**src/rtl/data_memory_ctrl.sv**
```systemverilog
// Single-port data memory with request/response handshake, byte-lane strobes,
// one-cycle read latency and a word-per-cycle clear sequence after reset.
module data_memory_ctrl #(
  parameter  int DATA_W = 8,
  parameter  int ADDR_W = 8,
  localparam int BE_W   = DATA_W / 8
) (
  input  logic              clk,
  input  logic              rst,
  input  logic              req_valid,
  output logic              req_ready,
  input  logic              req_write,
  input  logic [ADDR_W-1:0] req_addr,
  input  logic [DATA_W-1:0] req_wdata,
  input  logic [BE_W-1:0]   req_be,
  output logic              rsp_valid,
  output logic [DATA_W-1:0] rsp_rdata,
  output logic              init_done
);

  localparam int DEPTH = 2 ** ADDR_W;
  localparam logic [ADDR_W:0] CLR_LAST = (ADDR_W + 1)'(DEPTH - 1);

  typedef enum logic {
    ST_CLEAR,
    ST_RUN
  } state_e;

  state_e            state_q, state_d;
  logic [ADDR_W:0]   clr_cnt_q, clr_cnt_d;
  logic              clr_we;
  logic              accept, wr_en, rd_en;
  logic              rsp_valid_q;
  logic [DATA_W-1:0] rsp_rdata_q;
  logic [DATA_W-1:0] mem [DEPTH];

  // NOTE: sequential state is updated with non-blocking assignments so every
  // register samples pre-edge values regardless of process ordering.
  always_ff @(posedge clk) begin
    if (rst) begin
      state_q   <= ST_CLEAR;
      clr_cnt_q <= '0;
    end else begin
      state_q   <= state_d;
      clr_cnt_q <= clr_cnt_d;
    end
  end

  // NOTE: every output of this block gets a default first, so no path leaves
  // a variable unassigned and no latch is inferred.
  always_comb begin
    state_d   = state_q;
    clr_cnt_d = clr_cnt_q;
    clr_we    = 1'b0;
    unique case (state_q)
      ST_CLEAR: begin
        clr_we    = 1'b1;
        clr_cnt_d = clr_cnt_q + (ADDR_W + 1)'(1);
        if (clr_cnt_q == CLR_LAST) state_d = ST_RUN;
      end
      ST_RUN: state_d = ST_RUN;
      default: state_d = ST_CLEAR;
    endcase
  end

  assign req_ready = (state_q == ST_RUN);
  assign init_done = (state_q == ST_RUN);
  assign accept    = req_valid && req_ready;
  assign wr_en     = accept && req_write;
  assign rd_en     = accept && !req_write;

  // NOTE: the array is deliberately not reset; the CLEAR walk zeroes it one
  // word per cycle, which keeps it mappable to plain storage.
  always_ff @(posedge clk) begin
    if (!rst) begin
      if (clr_we) begin
        mem[clr_cnt_q[ADDR_W-1:0]] <= '0;
      end else if (wr_en) begin
        for (int i = 0; i < BE_W; i++) begin
          if (req_be[i]) mem[req_addr][8*i +: 8] <= req_wdata[8*i +: 8];
        end
      end
    end
  end

  // Read data is held between reads; reset drops any in-flight response.
  always_ff @(posedge clk) begin
    if (rst) begin
      rsp_valid_q <= 1'b0;
      rsp_rdata_q <= '0;
    end else begin
      rsp_valid_q <= rd_en;
      if (rd_en) rsp_rdata_q <= mem[req_addr];
    end
  end

  assign rsp_valid = rsp_valid_q;
  assign rsp_rdata = rsp_rdata_q;

endmodule

```
**config.mk**
```make
export PLATFORM = ihp-sg13g2
export DESIGN_NAME = data_memory_ctrl
export DESIGN_NICKNAME = d
export VERILOG_FILES = /design/src/rtl/data_memory_ctrl.sv
export SDC_FILE = /design/constraint.sdc
export NUM_CORES = 2
export LEC_CHECK = 0
export BUFFER_PORTS_ARGS = -buffer_cell sg13g2_buf_2
export CORE_MARGIN = 30
export CORE_UTILIZATION = 60
export CTS_CLUSTER_DIAMETER = 80
export DETAILED_ROUTE_END_ITERATION = 8
export PLACE_DENSITY = 0.8
export SKIP_LAST_GASP = 1
export SYNTH_ARGS = -nofsm -noshare
export SYNTH_HDL_FRONTEND = slang
export SYNTH_SLANG_ARGS = --single-unit
```
**constraint.sdc**
```tcl
create_clock -name clk -period 2.6 [get_ports clk]
set_clock_uncertainty 0.2 [all_clocks]
set_input_delay 0 -clock clk [delete_from_list [all_inputs] [get_ports clk]]
set_output_delay 0 -clock clk [all_outputs]
set_load 0.02 [all_outputs]
```
**ihp-sg13g2_excerpts/config.mk**
```make
# Excerpt of ihp-sg13g2/config.mk
# The design's config.mk overrides what is set with ?=.
export DONT_USE_CELLS += \
sg13g2_lgcp_1 \
sg13g2_sighold \
sg13g2_slgcp_1 \
sg13g2_dfrbp_2
export IO_PLACER_V ?= Metal2
export IO_PLACER_H ?= Metal3
export CORE_MARGIN ?= 17.5
export PLACE_DENSITY ?= 0.65
export MIN_ROUTING_LAYER    ?= Metal2
export MAX_ROUTING_LAYER    ?= Metal5
```
**ihp-sg13g2_excerpts/tech.lef**
```lef
# Excerpt of ihp-sg13g2/lef/sg13g2_tech.lef
LAYER Metal1
  TYPE ROUTING ;
  DIRECTION HORIZONTAL ;
  PITCH 0.42 ;
  WIDTH 0.16 ;
END Metal1
LAYER Metal2
  TYPE ROUTING ;
  DIRECTION VERTICAL ;
  PITCH 0.48 ;
  WIDTH 0.20 ;
END Metal2
LAYER Metal3
  TYPE ROUTING ;
  DIRECTION HORIZONTAL ;
  PITCH 0.42 ;
  WIDTH 0.20 ;
END Metal3
LAYER Metal4
  TYPE ROUTING ;
  DIRECTION VERTICAL ;
  PITCH 0.48 ;
  WIDTH 0.20 ;
END Metal4
LAYER Metal5
  TYPE ROUTING ;
  DIRECTION HORIZONTAL ;
  PITCH 0.42 ;
  WIDTH 0.20 ;
END Metal5
# Excerpt of ihp-sg13g2/lef/sg13g2_stdcell.lef
SITE CoreSite
  CLASS CORE ;
  SIZE 0.48 BY 3.78 ;
END CoreSite
```
**ihp-sg13g2_excerpts/setRC.tcl**
```tcl
# Excerpt of ihp-sg13g2/setRC.tcl
# Resistance in kohm and capacitance in pF, per um of wire. Final timing uses extracted values instead.
set_layer_rc -layer Metal2 -resistance 2.53519E-03 -capacitance 1.69121E-04
set_layer_rc -layer Metal3 -resistance 1.54329E-03 -capacitance 1.82832E-04
set_layer_rc -layer Metal4 -resistance 6.31424E-04 -capacitance 1.66454E-04
set_layer_rc -layer Metal5 -resistance 6.84051E-04 -capacitance 8.57431E-05
set_wire_rc -signal -resistance 2.07259E-03 -capacitance 1.73072E-04
set_wire_rc -clock -resistance 2.48603E-03 -capacitance 1.44812E-04
```
**ihp-sg13g2_excerpts/cells.lib**
```liberty
/* Excerpt of the cell library that the flow read, with its values unchanged. It holds, for a
   selection of cell families, the type with the most total area after synthesis. Some cells of the
   worst setup path after synthesis are included. Delay tables are given for some arcs of that path.
   Where several tables fit an arc's edges, the slowest sets its delay; tables that set no delay on
   this path are left out. The other tables are samples, cut to their first index points. Everything
   else is left out. */
/* ihp-sg13g2/lib/sg13g2_stdcell_typ_1p20V_25C.lib */
library (sg13g2_stdcell_typ_1p20V_25C) {
  delay_model : table_lookup;
  capacitive_load_unit (1,pf);
  leakage_power_unit : "1pW";
  time_unit : "1ns";
  voltage_unit : "1V";
  nom_temperature : 25;
  nom_voltage : 1.2;
  operating_conditions (sg13g2_stdcell_typ_1p20V_25C) {
    process : 1;
    temperature : 25;
    voltage : 1.2;
  }
  lu_table_template (TIMING_DELAY_7x7ds1) {
    variable_1 : input_net_transition;
    variable_2 : total_output_net_capacitance;
  }
  power_lut_template (passive_POWER_7x1ds1) {
    variable_1 : input_transition_time;
  }
  cell (sg13g2_buf_2) {
    area : 9.072;
    pin (X) {
      direction : "output";
      function : "A";
      max_capacitance : 0.6;
      timing () {
        related_pin : "A";
        timing_sense : positive_unate;
        timing_type : combinational;
        cell_fall (TIMING_DELAY_7x7ds1) {
          index_1 ("0.0186, 0.0966, 0.174, 0.3294, 0.6408, 1.263, 2.5074");
          index_2 ("0.001, 0.0468, 0.078, 0.1296, 0.216, 0.36, 0.6");
          values ( \
            "0.0610477, 0.122568, 0.157706, 0.215185, 0.311077, 0.470558, 0.736255", \
            "0.0973287, 0.160149, 0.195372, 0.252816, 0.348678, 0.508213, 0.773823", \
            "0.121182, 0.185907, 0.221283, 0.278717, 0.374545, 0.533945, 0.799671", \
            "0.154834, 0.224317, 0.259635, 0.317004, 0.4127, 0.572011, 0.837483", \
            "0.200369, 0.278554, 0.314848, 0.371552, 0.466412, 0.625818, 0.890958", \
            "0.25536, 0.348347, 0.386094, 0.442896, 0.537948, 0.696205, 0.961124", \
            "0.323575, 0.436744, 0.478766, 0.539276, 0.635419, 0.794093, 1.05872" \
          );
        }
      }
    }
    pin (A) {
      direction : "input";
      capacitance : 0.00261926;
    }
  }
  cell (sg13g2_buf_8) {
    area : 23.5872;
    cell_leakage_power : 692.69;
    pin (X) {
      direction : "output";
      function : "A";
      max_capacitance : 2.4;
    }
    pin (A) {
      direction : "input";
      capacitance : 0.00856578;
    }
  }
  cell (sg13g2_dfrbpq_1) {
    area : 48.9888;
    cell_leakage_power : 510.516;
    pin (Q) {
      direction : "output";
      function : "IQ";
      max_capacitance : 0.3;
    }
    pin (CLK) {
      direction : "input";
      capacitance : 0.00276968;
      internal_power () {
        rise_power (passive_POWER_7x1ds1) {
          index_1 ("0.0186, 0.0966");
          values ( \
            "0.0110468, 0.0106605" \
          );
        }
      }
    }
    pin (D) {
      direction : "input";
      capacitance : 0.00141962;
    }
    pin (RESET_B) {
      direction : "input";
      capacitance : 0.00508666;
    }
    ff (IQ,IQN) {
      clear : "RESET_B'";
      clocked_on : "CLK";
      next_state : "D";
    }
  }
  cell (sg13g2_mux2_1) {
    area : 18.144;
    cell_leakage_power : 246.339;
    pin (X) {
      direction : "output";
      function : "(!S*A0)+(S*A1)";
      max_capacitance : 0.3;
    }
    pin (A0) {
      direction : "input";
      capacitance : 0.00278055;
    }
    pin (A1) {
      direction : "input";
      capacitance : 0.00288461;
    }
    pin (S) {
      direction : "input";
      capacitance : 0.00505031;
    }
  }
  cell (sg13g2_mux2_2) {
    area : 19.9584;
    pin (X) {
      direction : "output";
      function : "(!S*A0)+(S*A1)";
      max_capacitance : 0.6;
      timing () {
        related_pin : "S";
        timing_sense : negative_unate;
        timing_type : combinational;
        when : "(A0 * !A1)";
        cell_fall (TIMING_DELAY_7x7ds1) {
          index_1 ("0.0186, 0.0966, 0.174, 0.3294, 0.6408, 1.263, 2.5074");
          index_2 ("0.001, 0.0468, 0.078, 0.1296, 0.216, 0.36, 0.6");
          values ( \
            "0.15996, 0.238554, 0.27659, 0.335951, 0.43254, 0.592519, 0.858846", \
            "0.193317, 0.272163, 0.310003, 0.369416, 0.466192, 0.626262, 0.892759", \
            "0.214624, 0.293276, 0.331283, 0.390525, 0.48729, 0.647503, 0.913652", \
            "0.245266, 0.323874, 0.36169, 0.42102, 0.517797, 0.677954, 0.944068", \
            "0.28999, 0.36845, 0.406695, 0.465923, 0.56268, 0.722743, 0.98889", \
            "0.352524, 0.431608, 0.469421, 0.528779, 0.62552, 0.785975, 1.05203", \
            "0.437078, 0.517357, 0.555379, 0.61486, 0.71183, 0.872073, 1.13843" \
          );
        }
      }
    }
    pin (A0) {
      direction : "input";
      capacitance : 0.00277208;
    }
    pin (A1) {
      direction : "input";
      capacitance : 0.00287527;
    }
    pin (S) {
      direction : "input";
      capacitance : 0.00504218;
    }
  }
}
```
# The excerpt's cells in the synthesized netlist
# synth_cell_usage
cell_type,n,total_area_um2
dfrbpq_1,2067,101259.8
mux2_1,2156,39118.5
buf_8,298,7029.0
buf_2,113,1025.1
mux2_2,1,20.0
types not in the excerpt (36),1874,33595.7
all cells,6509,182048.1

# Slew, load and delay along the worst setup path after synthesis
# No wires, ideal clock.
# synth_path_start
path_kind,register to register
launch_clock_arrival_ns,0.0000
# synth_path_arcs
cell_type,arc,edges,input_slew_ns,fanout,load_cap_pF,cell_delay_ns
dfrbpq_1,CLK->Q,rise->rise,0.0000,3,0.0310,0.2336
buf_8,A->X,rise->rise,0.1336,8,0.0279,0.1162
and4_1,A->X,rise->rise,0.0326,1,0.0087,0.1477
buf_8,A->X,rise->rise,0.0607,9,0.0350,0.0897
mux2_2,S->X,rise->fall,0.0326,1,0.0084,0.1787
buf_8,A->X,fall->fall,0.0449,4,0.0112,0.0792
or2_1,A->X,fall->fall,0.0208,1,0.0026,0.0981
buf_2,A->X,fall->fall,0.0271,4,0.0093,0.0762
or2_1,A->X,fall->fall,0.0281,1,0.0084,0.1178
buf_8,A->X,fall->fall,0.0440,7,0.0233,0.0830
buf_8,A->X,fall->fall,0.0252,10,0.0243,0.0744
or2_1,A->X,fall->fall,0.0249,1,0.0084,0.1165
buf_8,A->X,fall->fall,0.0438,8,0.0400,0.0888
mux2_1,S->X,fall->rise,0.0312,1,0.0014,0.1222
# synth_capture
arrival_time_ns,1.6222
required_ns,2.2822
setup_slack_ns,0.6600

==> metrics.txt <==
Initial Utilization 60.3%; most frequent cells in the layout 2156 x mux2_1, 2067 x dfrbpq_1, 2067 x tiehi, 574 x buf_1, 531 x mux4_1; GRT Overall Usage 12.9%; vias 59400; CTS tree done; Detail Placement HPWL 286000 um; Worst Hold Slack 114 ps; Yosys reg bits 2067; Final #Nets 9098; pin count of the biggest net entering global routing 17; WP data arrival 2720 ps; global-route wire length before repair 548000 um; Boundary Pins 32; total gr overflow 0; WL per Instance 42.1 um; net switching power figure 0.0111 W; DRC marker count from the first detailed-route iteration 3834; Seq/Total Area, Yosys 55.6%; fraction of layout cells with a size suffix above 1 8.37%; vias per cell 6.52; Tightest Hold Check Type flop to flop; worst slew pin tran 719 ps; drc violations 0; Die H 611 um; Reg clk slew, reported paths 30 ps; fin crit period 2590 ps; setup violators final 0; Synth warnings 1; Synth area leaders dfrbpq_1 56%, mux2_1 21%, mux4_1 11%; XOR/XNOR share of the synthesized area 0.0638%; CTS sink cnt 2067; Logic pwr share 3.1%; status complete, but fails checks; Core Rows 145; Yosys top cell by area dfrbpq_1; n_taps 0; initial antenna violation count 4; pwr dens 358 nW/um2; synth unique cells 41; Final ANT Viol Nets 0; largest family of logic cells by synthesized area multiplexers; post-synthesis cell count 6509; Int Power 0.0640 W; sequential share of power 57.3%; fin crit share 99.8%; Critical Path End Type flop; drt pass-1 iters 6; post-synth top area share 55.6%; Die Wd 611 um; number of H-tree levels 6; Sw Ratio 14.8%; Layout Area Growth over Synthesis 15.4%; unrepaired setup endpoints after global routing false; port buffer count 31; max-fanout violation count 3; Post-Syn Area per Cell 28.0 um2; maximum buffer depth of the clock tree 4; Max VDD drop 8.06 mV; setup repair bufs after CTS 0; Post-Syn Area 182000 um2; multiplexer share of the synthesized area 32.6%; Detailed Route WL 384000 um; Worst setup SP type input pin; commonest non-fill, non-tap cell in the layout mux2_1; worst skew pair latency 460 ps; clock power share 39.6%; CTS root buf buf_16; final hold violation count 0; fillers 11900; failing checks max-fanout violations; core area 302000 um2; critical path type input pin to flop; total power 0.0752 W; MaxCap Viol Count 0; Final Max Slew Viols 0; vias in the first global route 63200; gp weighted congestion 0.549; die area 373000 um2; simple-gate portion of the synthesized area 3.34%; Peak Freq 386 MHz; Slew HR 71.3%; WP data required 2730 ps; compound-gate portion of the synthesized area 1.46%; crit-path max FO 8; Num CTS Buffers 341; leakage power 7380 nW
-- layout make-up --
class | count | area, um2 | area share (%)
timing repair buffer | 965 | 9220 | 4.39
clock inverter | 4 | 29.0 | 0.0138
tie | 2067 | 15000 | 7.14
clock buffer | 354 | 16100 | 7.65
multi-input combinational | 3618 | 68200 | 32.5
antenna | 15 | 81.6 | 0.0389
inverter | 17 | 111 | 0.0527
sequential | 2067 | 101000 | 48.2
-- state kept, by name, indices dropped and copies added, names as in the netlist --
signal     cells
init_done      1
mem         2048
rsp_valid      1
rsp_rdata      8
clr_cnt_q      9
-- cells by family after synthesis --
logic type | Yosys count
muxes | 2688
xor gates and xnor gates | 8
and+or+nand+nor | 672
AOI/OAI and AO/OA | 250
buffers and inverters | 823
other | 1
DFF | 2067
-- stage by stage --
| stage | area, um2 | std cells | TNS (ps) | util, % | setup slack [ps] |
|---|---|---|---|---|---|
| after floorplan | 197000 | 8575 | 0 | - | 660 |
| after CTS | 210000 | 9092 | 0 | 69.6 | 130 |
| final | 210000 | 9107 | 0 | 69.6 | 6.43 |
| after detailed placement | 193000 | 8709 | -135 | 64.1 | -47.6 |
| after global placement | 193000 | 8705 | -56.0 | 64.1 | -56.0 |
| after global routing | 210000 | 9098 | 0 | 69.6 | 31.9 |
-- power groups by stage --
| stage | registers (W) | clock network (W) | logic (W) |
|---|---|---|---|
| 6_report | 0.0431 | 0.0297 | 0.00232 |
| 3_3_place_gp | 0.0434 | 0 | 0.00219 |
| 4_1_cts | 0.0431 | 0.0296 | 0.00222 |
| 2_1_floorplan | 0.0434 | 0 | 0.00176 |
| 3_5_place_dp | 0.0434 | 0 | 0.00220 |
| 5_1_grt | 0.0431 | 0.0308 | 0.00243 |
-- synthesized netlist by cell type (all sizes together) --
library cell / number
nand3: 33
a221oi: 45
nor2: 69
and4: 3
dfrbpq: 2067
a21oi: 44
nor4: 14
mux4: 531
mux2: 2157
inv: 17
nand2: 95
nand3b: 6
a22oi: 42
or2: 255
nand2b: 84
xor2: 4
nor2b: 20
or3: 5
nand4: 18
buf: 806
tiehi: 1
o21ai: 102
a21o: 17
or4: 6
xnor2: 4
nor3: 31
and3: 4
and2: 29
-- final timing paths --
path / start / end / slack, ps / cells after the start
worst max-delay path: req_addr[4] / rsp_rdata[4]$_SDFFE_PP0P_ / 6 / 13
worst min-delay path: mem[229][6]$_DFFE_PP_ / mem[229][6]$_DFFE_PP_ / 110 / 1
worst max register to register: init_done$_SDFF_PP0_ / mem[222][7]$_DFFE_PP_ / 90 / 8
worst min register to register: mem[229][6]$_DFFE_PP_ / mem[229][6]$_DFFE_PP_ / 110 / 1
-- metal layers --
| metal | up-vias | GRT usage, % | wire length, um |
|---|---|---|---|
| Metal2 | 28500 | 30.2 | 191000 |
| Metal3 | 1773 | 21.3 | 172000 |
| Metal1 | 29000 | - | - |
| Metal5 | - | 0.126 | 1880 |
| Metal4 | 150 | 1.01 | 19200 |
-- worst max-delay path: stages --
cell           delay, ps
dlygate4sd3_1        360
buf_2                200
inv_1                110
buf_4                200
buf_2                300
buf_2                190
mux2_1               200
a221oi_1             120
buf_1                140
nor4_1               210
a21oi_1               90
a221oi_1             150
dlygate4sd3_1        410
-- timing repair --
action / CTS / global route
hold buffers: 25 / 0
gates resized for setup: 0 / 4
hold endpoints to repair: 661 / 0
endpoints found under the setup margin: 0 / 5
Power figures use the tool's default switching activity.
